File: src/rtl/reg_mux_pkg.sv
// Shared system package: occupancy encoding for the 2-entry output buffers
// used by the mux, ALU and register-file datapaths.
package reg_mux_pkg;

   typedef enum logic [1:0] {
      OCC_EMPTY = 2'b00,
      OCC_ONE   = 2'b01,
      OCC_FULL  = 2'b10
   } occ_state_e;

endpackage : reg_mux_pkg

File: src/rtl/skid_buf.sv
// Two-entry output buffer (head + skid). The head register drives the
// output directly, so data and valid are registered. The head is cleared
// whenever the buffer empties, so the data output reads 0 while invalid.
module skid_buf
   import reg_mux_pkg::*;
#(
   parameter int DATA_WIDTH = 8
) (
   input  logic                  clk_i,
   input  logic                  rst_ni,
   input  logic                  push_i,
   input  logic [DATA_WIDTH-1:0] data_i,
   input  logic                  ready_i,
   output logic [DATA_WIDTH-1:0] data_o,
   output logic                  valid_o,
   output logic                  full_o
);

   occ_state_e            state_q, state_d;
   logic [DATA_WIDTH-1:0] head_q, head_d;
   logic [DATA_WIDTH-1:0] skid_q, skid_d;
   logic                  valid_q, valid_d;
   logic                  pop_s;

   assign pop_s   = valid_q & ready_i;
   assign data_o  = head_q;
   assign valid_o = valid_q;
   assign full_o  = (state_q == OCC_FULL);

   // Occupancy state and storage registers; reset discards all buffered words.
   always_ff @(posedge clk_i or negedge rst_ni) begin
      if (!rst_ni) begin
         state_q <= OCC_EMPTY;
         head_q  <= {DATA_WIDTH{1'b0}};
         skid_q  <= {DATA_WIDTH{1'b0}};
         valid_q <= 1'b0;
      end else begin
         state_q <= state_d;
         head_q  <= head_d;
         skid_q  <= skid_d;
         valid_q <= valid_d;
      end
   end

   // Next-state logic: push/pop handling for each occupancy level.
   always_comb begin
      state_d = state_q;
      head_d  = head_q;
      skid_d  = skid_q;
      case (state_q)
         OCC_EMPTY: begin
            if (push_i) begin
               state_d = OCC_ONE;
               head_d  = data_i;
            end else begin
               state_d = OCC_EMPTY;
            end
         end
         OCC_ONE: begin
            if (push_i && pop_s) begin
               // head leaves and the new word takes its place
               state_d = OCC_ONE;
               head_d  = data_i;
            end else if (push_i) begin
               state_d = OCC_FULL;
               skid_d  = data_i;
            end else if (pop_s) begin
               state_d = OCC_EMPTY;
               head_d  = {DATA_WIDTH{1'b0}};
            end else begin
               state_d = OCC_ONE;
            end
         end
         OCC_FULL: begin
            // ready is low while full, so push_i is never honoured here
            if (pop_s) begin
               state_d = OCC_ONE;
               head_d  = skid_q;
               skid_d  = {DATA_WIDTH{1'b0}};
            end else begin
               state_d = OCC_FULL;
            end
         end
         default: begin
            state_d = OCC_EMPTY;
            head_d  = {DATA_WIDTH{1'b0}};
            skid_d  = {DATA_WIDTH{1'b0}};
         end
      endcase
      valid_d = (state_d != OCC_EMPTY);
   end

endmodule : skid_buf

File: src/rtl/reg_mux.sv
// N:1 registered multiplexer: select decode, per-channel ready fan-out and
// out-of-range select flag in front of a 2-entry skid buffer.
module reg_mux
   import reg_mux_pkg::*;
#(
   parameter int DATA_WIDTH = 8,
   parameter int NUM_CH     = 4,
   parameter int SEL_WIDTH  = $clog2(NUM_CH)
) (
   input  logic                         CLK,
   input  logic                         RST,
   input  logic [NUM_CH*DATA_WIDTH-1:0] In_Data,
   input  logic [NUM_CH-1:0]            In_Valid,
   output logic [NUM_CH-1:0]            In_Ready,
   input  logic [SEL_WIDTH-1:0]         Sel,
   output logic [DATA_WIDTH-1:0]        Out_Data,
   output logic                         Out_Valid,
   input  logic                         Out_Ready,
   output logic                         Sel_Err
);

   // one extra bit so NUM_CH itself is representable for the range check
   localparam logic [SEL_WIDTH:0] NUM_CH_W = (SEL_WIDTH+1)'(NUM_CH);

   logic [NUM_CH-1:0]     sel_onehot_s;
   logic [DATA_WIDTH-1:0] mux_data_s;
   logic                  sel_ok_s;
   logic                  full_s;
   logic                  push_s;
   logic                  sel_err_q, sel_err_d;

   assign sel_ok_s = ({1'b0, Sel} < NUM_CH_W);

   // Select decode and AND-OR data mux; an out-of-range select matches no channel.
   always_comb begin
      sel_onehot_s = {NUM_CH{1'b0}};
      mux_data_s   = {DATA_WIDTH{1'b0}};
      for (int k = 0; k < NUM_CH; k++) begin
         sel_onehot_s[k] = ({1'b0, Sel} == (SEL_WIDTH+1)'(k));
         mux_data_s      = mux_data_s
                         | (In_Data[k*DATA_WIDTH +: DATA_WIDTH] & {DATA_WIDTH{sel_onehot_s[k]}});
      end
   end

   // Ready depends only on Sel and the registered full flag.
   assign In_Ready  = sel_onehot_s & {NUM_CH{~full_s}};
   assign push_s    = |(In_Valid & In_Ready);
   assign sel_err_d = ~sel_ok_s & (|In_Valid);
   assign Sel_Err   = sel_err_q;

   // Registered one-cycle flag for a bad select presented with any valid.
   always_ff @(posedge CLK or negedge RST) begin
      if (!RST) begin
         sel_err_q <= 1'b0;
      end else begin
         sel_err_q <= sel_err_d;
      end
   end

   skid_buf #(
      .DATA_WIDTH (DATA_WIDTH)
   ) u_skid_buf (
      .clk_i   (CLK),
      .rst_ni  (RST),
      .push_i  (push_s),
      .data_i  (mux_data_s),
      .ready_i (Out_Ready),
      .data_o  (Out_Data),
      .valid_o (Out_Valid),
      .full_o  (full_s)
   );

endmodule : reg_mux

File: config.mk
export PLATFORM = asap7
export DESIGN_NAME = reg_mux
export DESIGN_NICKNAME = d
export VERILOG_FILES = /design/src/rtl/reg_mux_pkg.sv /design/src/rtl/skid_buf.sv /design/src/rtl/reg_mux.sv
export SDC_FILE = /design/constraint.sdc
export NUM_CORES = 1
export LEC_CHECK = 0
export BUFFER_PORTS_ARGS = -buffer_cell BUFx2_ASAP7_75t_R
export CAP_MARGIN = 20
export CORE_UTILIZATION = 49
export CORNER = BC
export CTS_BUF_LIST = BUFx4_ASAP7_75t_R BUFx8_ASAP7_75t_R
export DETAILED_ROUTE_END_ITERATION = 8
export PLACE_DENSITY = 0.91
export SLEW_MARGIN = 25
export SYNTH_ARGS = -nofsm -noshare
export SYNTH_HDL_FRONTEND = slang
export SYNTH_SLANG_ARGS = --single-unit
File: constraint.sdc
# times in ps, capacitances in fF
create_clock -name CLK -period 175 [get_ports CLK]
set_input_delay 8.75 -clock CLK [delete_from_list [all_inputs] [get_ports CLK]]
set_output_delay 8.75 -clock CLK [all_outputs]
set_load 1 [all_outputs]
==> results of run 1 <==
-- how the worst min path moves through the flow --
stage                         start                   end  slack (ps)  cells after the start
final                     Out_Ready    u_skid_buf.valid_o           6                      4
after global routing      Out_Ready    u_skid_buf.valid_o           7                      4
after CTS                 Out_Ready    u_skid_buf.valid_o           5                      4
after detailed placement        RST  u_skid_buf.data_o[7]          18                      1
after global placement          RST  u_skid_buf.data_o[5]          17                      1
after floorplan                 RST  u_skid_buf.data_o[0]          -8                      0
-- logic make-up (layout without fill, tap and decap cells) --
| group | count (synthesis) | after routing | share of synthesized area, % |
|---|---|---|---|
| flip-flops | 19 | 19 | 30.23 |
| buffers and inverters | 51 | 124 | 12.24 |
| AND/OR/NAND/NOR | 77 | 77 | 29.25 |
| AO/OA/AOI/OAI | 56 | 57 | 27.91 |
| other | 2 | 20 | 0.3672 |
-- cell usage after synthesis, drive strengths merged, types with 3 or more instances --
| cell type | number |
|---|---|
| INV | 36 |
| OA211 | 33 |
| DFFASRHQN | 19 |
| NAND2 | 19 |
| OR3 | 16 |
| BUF | 15 |
| AND2 | 10 |
| AOI22 | 9 |
| AND3 | 8 |
| AND4 | 8 |
| NOR2 | 8 |
| OR4 | 8 |
| AO21 | 7 |
| OAI21 | 3 |
-- worst register-to-register path, delay by kind of cell (launching register included) --
| kind | cells | stage delay (ps) |
|---|---|---|
| AOI/OAI and AO/OA | 4 | 78 |
| buffers and inverters | 2 | 32 |
| DFF | 1 | 57 |
-- cells in the final DEF (no fill, tap or decap), drive strengths merged, types with 4 or more instances in the layout --
cell,count
OR4,8
NAND2,19
AO21,7
AND2,10
INV,37
DFFASRHQN,19
NOR2,8
OAI21,4
TIEHI,19
BUF,87
AND4,8
OA211,33
AOI22,9
AND3,8
OR3,16
-- state kept, by name, summed over array words and instances, names as in the netlist --
name	flops
u_skid_buf.data_o	8
u_skid_buf.skid_q	8
u_skid_buf.state_q	2
u_skid_buf.valid_o	1
-- metrics by stage --
stage	hold WS [ps]	instances
floorplan	-8.154	223
global placement	17.31	332
detailed placement	17.79	332
CTS	4.917	343
global route	6.690	347
finish	5.856	347
-- power by group --
part           leakage (nW)  total (W)  switching [W]  internal, W
Clock                 0.261  0.0000963      0.0000532    0.0000431
Sequential             2.21   0.000362      0.0000611     0.000301
Combinational          15.8   0.000977       0.000453     0.000524
Total                  18.2    0.00143       0.000567     0.000867
-- timing repair --
action,in CTS,in global routing
cloned,2,0
setup endpoints to repair,13,22
pin swaps,11,4
setup buffers,2,4
hold endpoints to repair,19,0
resized for setup,4,8
hold buffers,3,0
-- routing by layer --
metal	vias up	routed length [um]	share of wire [%]	global-route usage, %
M1	884	-	-	-
M2	1170	190	35	16.93
M3	150	257	47	16.59
M4	10	78	14	4.460
M5	0	15	2.8	2.582
M6	0	0	0	0
M7	-	0	0	0
-- final cells by class --
type                       instances  area (um^2)
tap                               50        1.458
clock inverter                     1      0.05832
timing repair buffer              84        7.100
sequential                        19        7.203
tie                               20       0.8748
clock buffer                       3       0.3062
inverter                          36        1.648
fill                             263        14.04
multi-input combinational        134        13.97
==> impl_metrics.ini, run 1 <==
[status]
status = finished with violations
violations = setup timing

[clock_tree]
htreeDepth = 1
clk_pin_slew_ps = 17
cts.path.max_buffers = 2
tritoncts = done
cts_sinks = 19
clock_latency_ps = 38
root_buffer = BUFx4
numCtsBuffers = 3

[floorplanning]
top_level_ports = 55
start_util_pct = 51.06
dieArea_um2 = 80.50
core_um2 = 46.66
rows = 25
die_w_um = 8.972
die_h_um = 8.972

[placed_design]
post-dp-hpwl_um = 416.5
numPortBuffers = 53
pre_cts_slack_ps = -3.218
placed_cell_area_um2 = 30.79
gp_congestion = 0.4994

[pwr]
p_leak_nw = 18.24
p_per_area_nw_per_um2 = 43980
total_power_w = 0.001435
vdd_drop_max_mv = 8.452

[setup_path]
critPathBufInv = 2
crit_type = flip-flop to flip-flop
cp.required_ps = 200
reg2regPathDepth = 6
cp.arrival_ps = 206
endpoint = u_skid_buf.data_o[7]
worstReg2RegEnd = u_skid_buf.data_o[7]
slowest_stage = DFFASRHQNx1
cp_top_family = compound AO/OA/AOI/OAI gates
crit_path_end_kind = flip-flop
cp-start-kind = flip-flop
worst-path-stages = 6
r2r-start = u_skid_buf.state_q[1]
reg2reg_slack_ps = -6
cp_slowest_stage_delay_ps = 57
path_cells = INVx2, AOI21x1, AO22x2, BUFx6f, OA211x2, AOI22x1
worstPathMaxFanout = 5
critPathLaunch = u_skid_buf.state_q[1]

[logic_synthesis]
netlist_area_um2 = 23.82
ys_seq_area_share_pct = 30.23
synth_cells = 205
postSynth.asyncResetShare_pct = 100.0
synth_cell_types = 25
synth_top_area_cell = DFFASRHQNx1
yosysWarnings = 1
ys.flop_type = DFFASRHQNx1
synth_area_leaders = DFFASRHQNx1 (30%), OA211x2 (16%), NAND2x1 (7.0%)
syn_area_per_cell_um2 = 0.1162
ys_ff_latch = 19
synth_top_area_share_pct = 30.23

[final_layout]
stdcell_area_um2 = 32.62
diodes = 0
nets = 339
fin_util_pct = 69.91
layout-drive-gt1-share_pct = 46.13
syn_to_final_growth_pct = 36.90

[route]
dr.pass1.iters = 2
post_drt_wl_per_cell_um = 1.562
viasPerCell = 6.380
vias = 2214
ant_nets = 0
drcViolationCount = 0
drt_iter0_markers = 69
wl_um = 542

[global_route]
grt_usage_pct = 8.306
grt_max_degree = 20
grt_pass1_wl_um = 868
grt_overflow = 0
grt_pass1_vias = 2056

[timing]
slew_viol_final = 0
hold_viol_final = 0
grt_setup_unrepaired = true
fmax_mhz = 5537
fin_ws_ps = -5.609
min_period_over_period_pct = 103.2
fin_tns_setup_ps = -42.87
tightest_slew_ps = 60.90
relSlewSlack_pct = 80.97
setup-violations-final = 17
period_needed_ps = 180.6
skew_ps = 1.381

[flow_run]
cap_violations = 0

[worst_hold_path]
hold_class = input port to flip-flop
Power figures use the tool's default switching activity.
==> run 2, diff against run 1 <==
- TNS_END_PERCENT: not set -> 10
==> impl_metrics.ini, run 2 (same netlist as run 1, synthesis figures left out) <==
[floorplanning]
top_level_ports = 55
rows = 25
start_util_pct = 51.06
core_um2 = 46.66
die_w_um = 8.972
die_h_um = 8.972
dieArea_um2 = 80.50

[setup_path]
worstPathMaxFanout = 5
crit_path_end_kind = output pin
cp-start-kind = flip-flop
cp.required_ps = 166
worstReg2RegEnd = u_skid_buf.data_o[6]
r2r-start = u_skid_buf.state_q[1]
reg2reg_slack_ps = -5
reg2regPathDepth = 6
critPathLaunch = u_skid_buf.state_q[1]
cp.arrival_ps = 171
crit_type = flip-flop to output pin

[clock_tree]
cts_setup_buffers = 0
root_buffer = BUFx4
numCtsBuffers = 3
htreeDepth = 1
cts.path.max_buffers = 2
clk_pin_slew_ps = 16
tritoncts = done
cts_sinks = 19
clock_latency_ps = 38

[flow_run]
cap_violations = 0

[placed_design]
placed_cell_area_um2 = 30.36
post-dp-hpwl_um = 417.2
numPortBuffers = 53
pre_cts_slack_ps = -8.317
dp.cells = 327
gp_congestion = 0.5110

[worst_hold_path]
holdPathStages = 4
hold_class = input port to flip-flop
hp-start = Out_Ready
min_to = u_skid_buf.valid_o

[timing]
fmax_mhz = 5555
period_needed_ps = 180.0
skew_ps = 1.215
fin_tns_setup_ps = -37.30
slew_viol_final = 0
grt_setup_unrepaired = true
min_period_over_period_pct = 102.9
hold_viol_final = 0
relSlewSlack_pct = 80.75
tightest_slew_ps = 61.59
fin_ws_ps = -5.031
setup-violations-final = 12

[pwr]
p_leak_nw = 16.81
internal-power_w = 0.0008138
power_frac_clock_pct = 7.0
power_frac_comb_pct = 65.7
p_switching_w = 0.0005444
pwr-share-seq_pct = 27.2
vdd_drop_max_mv = 8.795
swShare_pct = 40.08
p_per_area_nw_per_um2 = 43470

[final_layout]
seq_area_um2 = 7.203
nets = 327
final_cell_mix = BUFx2 (52), INVx1 (33), OA211x2 (33)
final_common_cell = BUFx2
fin_cells = 335
stdcell_area_um2 = 31.24
syn_to_final_growth_pct = 31.15
multi_input_area_um2 = 13.81
diodes = 0
layout-drive-gt1-share_pct = 43.86
fill_cells = 251

[route]
wl_um = 521
dr.pass1.iters = 3
ant_nets = 0
drt_iter0_markers = 45
drcViolationCount = 0
post_drt_wl_per_cell_um = 1.555
viasPerCell = 6.364
vias = 2132

[status]
violations = setup timing
status = finished with violations

[global_route]
grt_overflow = 0
grt_usage_pct = 8.334
grt_pass1_vias = 1997
grt_pass1_wl_um = 866
grt_max_degree = 21
==> run 2: changes by cell type in the layout (fill, tap and decap cells not counted) <==
cell     change
OAI21x1      -1
AND2x2       +3
BUFx6f       -3
AO22x1       +1
AND2x4       -3
BUFx2        -1
BUFx3        -8
==> run 2: worst max path at each step <==
stage | cells past startpoint | to | slack, ps
floorplan | 7 | u_skid_buf.data_o[7] | -14
global placement | 6 | u_skid_buf.data_o[5] | -4
detailed placement | 6 | u_skid_buf.data_o[3] | -8
CTS | 5 | In_Ready[0] | -4
global route | 5 | In_Ready[0] | -10
finish | 5 | In_Ready[0] | -5
==> run 2: area by class of cell <==
class	count	share of cell area, %
multi-input cells	134	44.19
inverters	36	5.273
well taps	50	4.666
flip-flops and latches	19	23.05
repair buffers	72	18.85
clock inverters	1	0.1867
clock buffers	3	0.9799
tie cells	20	2.800
==> run 2: critical path, stage by stage, from the launching register on <==
cell and delay [ps]:
DFFASRHQNx1 54, INVx2 12, AOI21x1 20, BUFx3 19
AND2x2 14, BUFx3 12
==> run 2: power by group through the flow <==
stage	Sequential [W]	Clock [W]	Combinational, W
floorplan	0.000366	0	0.000690
finish	0.000370	0.0000957	0.000893
global placement	0.000369	0	0.000858
CTS	0.000369	0.0000952	0.000892
global route	0.000375	0.000101	0.000931
detailed placement	0.000373	0	0.000871
==> run 2: repair_timing <==
action	4_1_cts	5_1_grt
hold buffers	3	0
cloned	1	0
hold endpoints to repair	19	0
endpoints found under the setup margin	16	17
pin swaps	3	4
resized for setup	7	0
==> run 2: metal layers <==
layer	wire length [um]	share of wire (%)	GRT usage, %	vias up
M4	81	16	3.830	16
M1	-	-	-	861
M6	0	0	0	0
M5	11	2.1	2.308	0
M2	187	36	18.07	1098
M7	0	0	0	-
M3	240	46	16.42	157
==> run 2: metrics by stage <==
step / hold slack [ps] / total power (W) / util, %
after floorplan: -8.154 / 0.001056 / -
after global placement: 17.29 / 0.001227 / 65.06
after detailed placement: 17.52 / 0.001244 / 65.06
after CTS: 5.357 / 0.001357 / 66.97
after global routing: 5.500 / 0.001406 / 66.97
final: 5.327 / 0.001358 / 66.97
==> run 3, diff against run 2 <==
- REMOVE_ABC_BUFFERS: not set -> 1
==> impl_metrics.ini, run 3 (same netlist as run 1, synthesis figures left out) <==
[status]
status = finished with violations
violations = setup timing

[clock_tree]
htreeDepth = 1
cts.path.max_buffers = 2
clock_latency_ps = 39
clk_pin_slew_ps = 17
tritoncts = done
numCtsBuffers = 3
cts_sinks = 19
root_buffer = BUFx4

[global_route]
grt_usage_pct = 8.429
grt_max_degree = 29
grt_pass1_wl_um = 863
grt_overflow = 0
grt_pass1_vias = 2022

[setup_path]
crit_type = flip-flop to flip-flop
crit_path_end_kind = flip-flop
cp-start-kind = flip-flop
cp.required_ps = 203
worstPathMaxFanout = 9
cp.arrival_ps = 206

[timing]
setup-violations-final = 13
grt_setup_unrepaired = true
relSlewSlack_pct = 80.40
hold_viol_final = 0
period_needed_ps = 178.5
slew_viol_final = 0
fmax_mhz = 5603
min_period_over_period_pct = 102.0
tightest_slew_ps = 62.72
fin_ws_ps = -3.477
fin_tns_setup_ps = -27.80
skew_ps = 1.507

[pwr]
vdd_drop_max_mv = 9.319
p_per_area_nw_per_um2 = 44660
p_leak_nw = 17.76

[final_layout]
seq_area_um2 = 7.203
multi_input_area_um2 = 14.16
syn_to_final_growth_pct = 34.82
final_common_cell = BUFx2
fin_util_pct = 68.84
nets = 334
layout-drive-gt1-share_pct = 45.21
final_cell_mix = BUFx2 (52), INVx1 (33), OA211x2 (33)
diodes = 0
fill_cells = 231

[worst_hold_path]
hold_class = input port to flip-flop

[floorplanning]
rows = 25
core_um2 = 46.66
top_level_ports = 55
die_h_um = 8.972
start_util_pct = 51.06
die_w_um = 8.972
dieArea_um2 = 80.50

[placed_design]
gp_congestion = 0.5005
pre_cts_slack_ps = -3.696
numPortBuffers = 53
post-dp-hpwl_um = 420.7

[route]
viasPerCell = 6.409
vias = 2192
drt-m2-wl_um = 161
dr.pass1.iters = 2
drt_iter0_markers = 44
drcViolationCount = 0
ant_nets = 0
wl_um = 537
m4_length_um = 93
post_drt_wl_per_cell_um = 1.570
m3_length_um = 255

[flow_run]
cap_violations = 0
[run 3: worst paths after layout]
path                                  startpoint               endpoint  slack, ps  depth (start not counted)
min in group asynchronous                    RST   u_skid_buf.data_o[5]         11                          4
max reg2reg                u_skid_buf.state_q[0]   u_skid_buf.skid_q[6]         -3                          5
min                                    Out_Ready     u_skid_buf.valid_o          5                          4
max in group asynchronous                    RST  u_skid_buf.state_q[1]        151                          4
min reg2reg                 u_skid_buf.data_o[1]   u_skid_buf.data_o[1]         39                          1
max                        u_skid_buf.state_q[0]   u_skid_buf.skid_q[6]         -3                          5
[run 3: timing repair]
action                                  4_1_cts  5_1_grt
endpoints found under the hold margin        19        0
cloned                                        1        1
setup buffers                                 0        2
pin swaps                                     3        4
hold buffers                                  3        0
resized for setup                            10        3
endpoints found under the setup margin       19       20
[run 3: critical path: stages (launching register included)]
cell and delay, ps:
DFFASRHQNx1 57, INVx4 9, OA21x2 21, AO22x1 36, AND4x1 30, OR3x1 13
[run 3: final cells by class]
| cell class | count | area share (%) |
|---|---|---|
| tie cells | 20 | 2.724 |
| repair buffers | 78 | 19.88 |
| multi-input cells | 135 | 44.08 |
| inverters | 36 | 5.129 |
| clock inverters | 1 | 0.2724 |
| flip-flops and latches | 19 | 22.42 |
| well taps | 50 | 4.539 |
| clock buffers | 3 | 0.9532 |
[run 3: layer usage]
metal	vias to the layer above	GRT usage, %	share of wire (%)
M2	1092	18.24	30
M7	-	0	0
M3	197	16.42	47
M1	877	-	-
M4	26	2.991	17
M6	0	0	0
M5	0	3.571	5.0
[run 3: per-stage QoR]
| stage | instance area, um^2 | power [W] | hold slack (ps) | instances |
|---|---|---|---|---|
| after floorplan | 23.34 | 0.001013 | -8.154 | 208 |
| after global placement | 30.53 | 0.001258 | 17.29 | 331 |
| after detailed placement | 30.53 | 0.001274 | 17.37 | 331 |
| after CTS | 31.68 | 0.001397 | 4.529 | 339 |
| after global routing | 32.12 | 0.001483 | 5.153 | 342 |
| final | 32.12 | 0.001435 | 5.107 | 342 |
[run 3: where the power goes]
part	switching [W]	internal (W)
logic	0.000447	0.000518
clock network	0.0000568	0.0000449
registers	0.0000671	0.000300
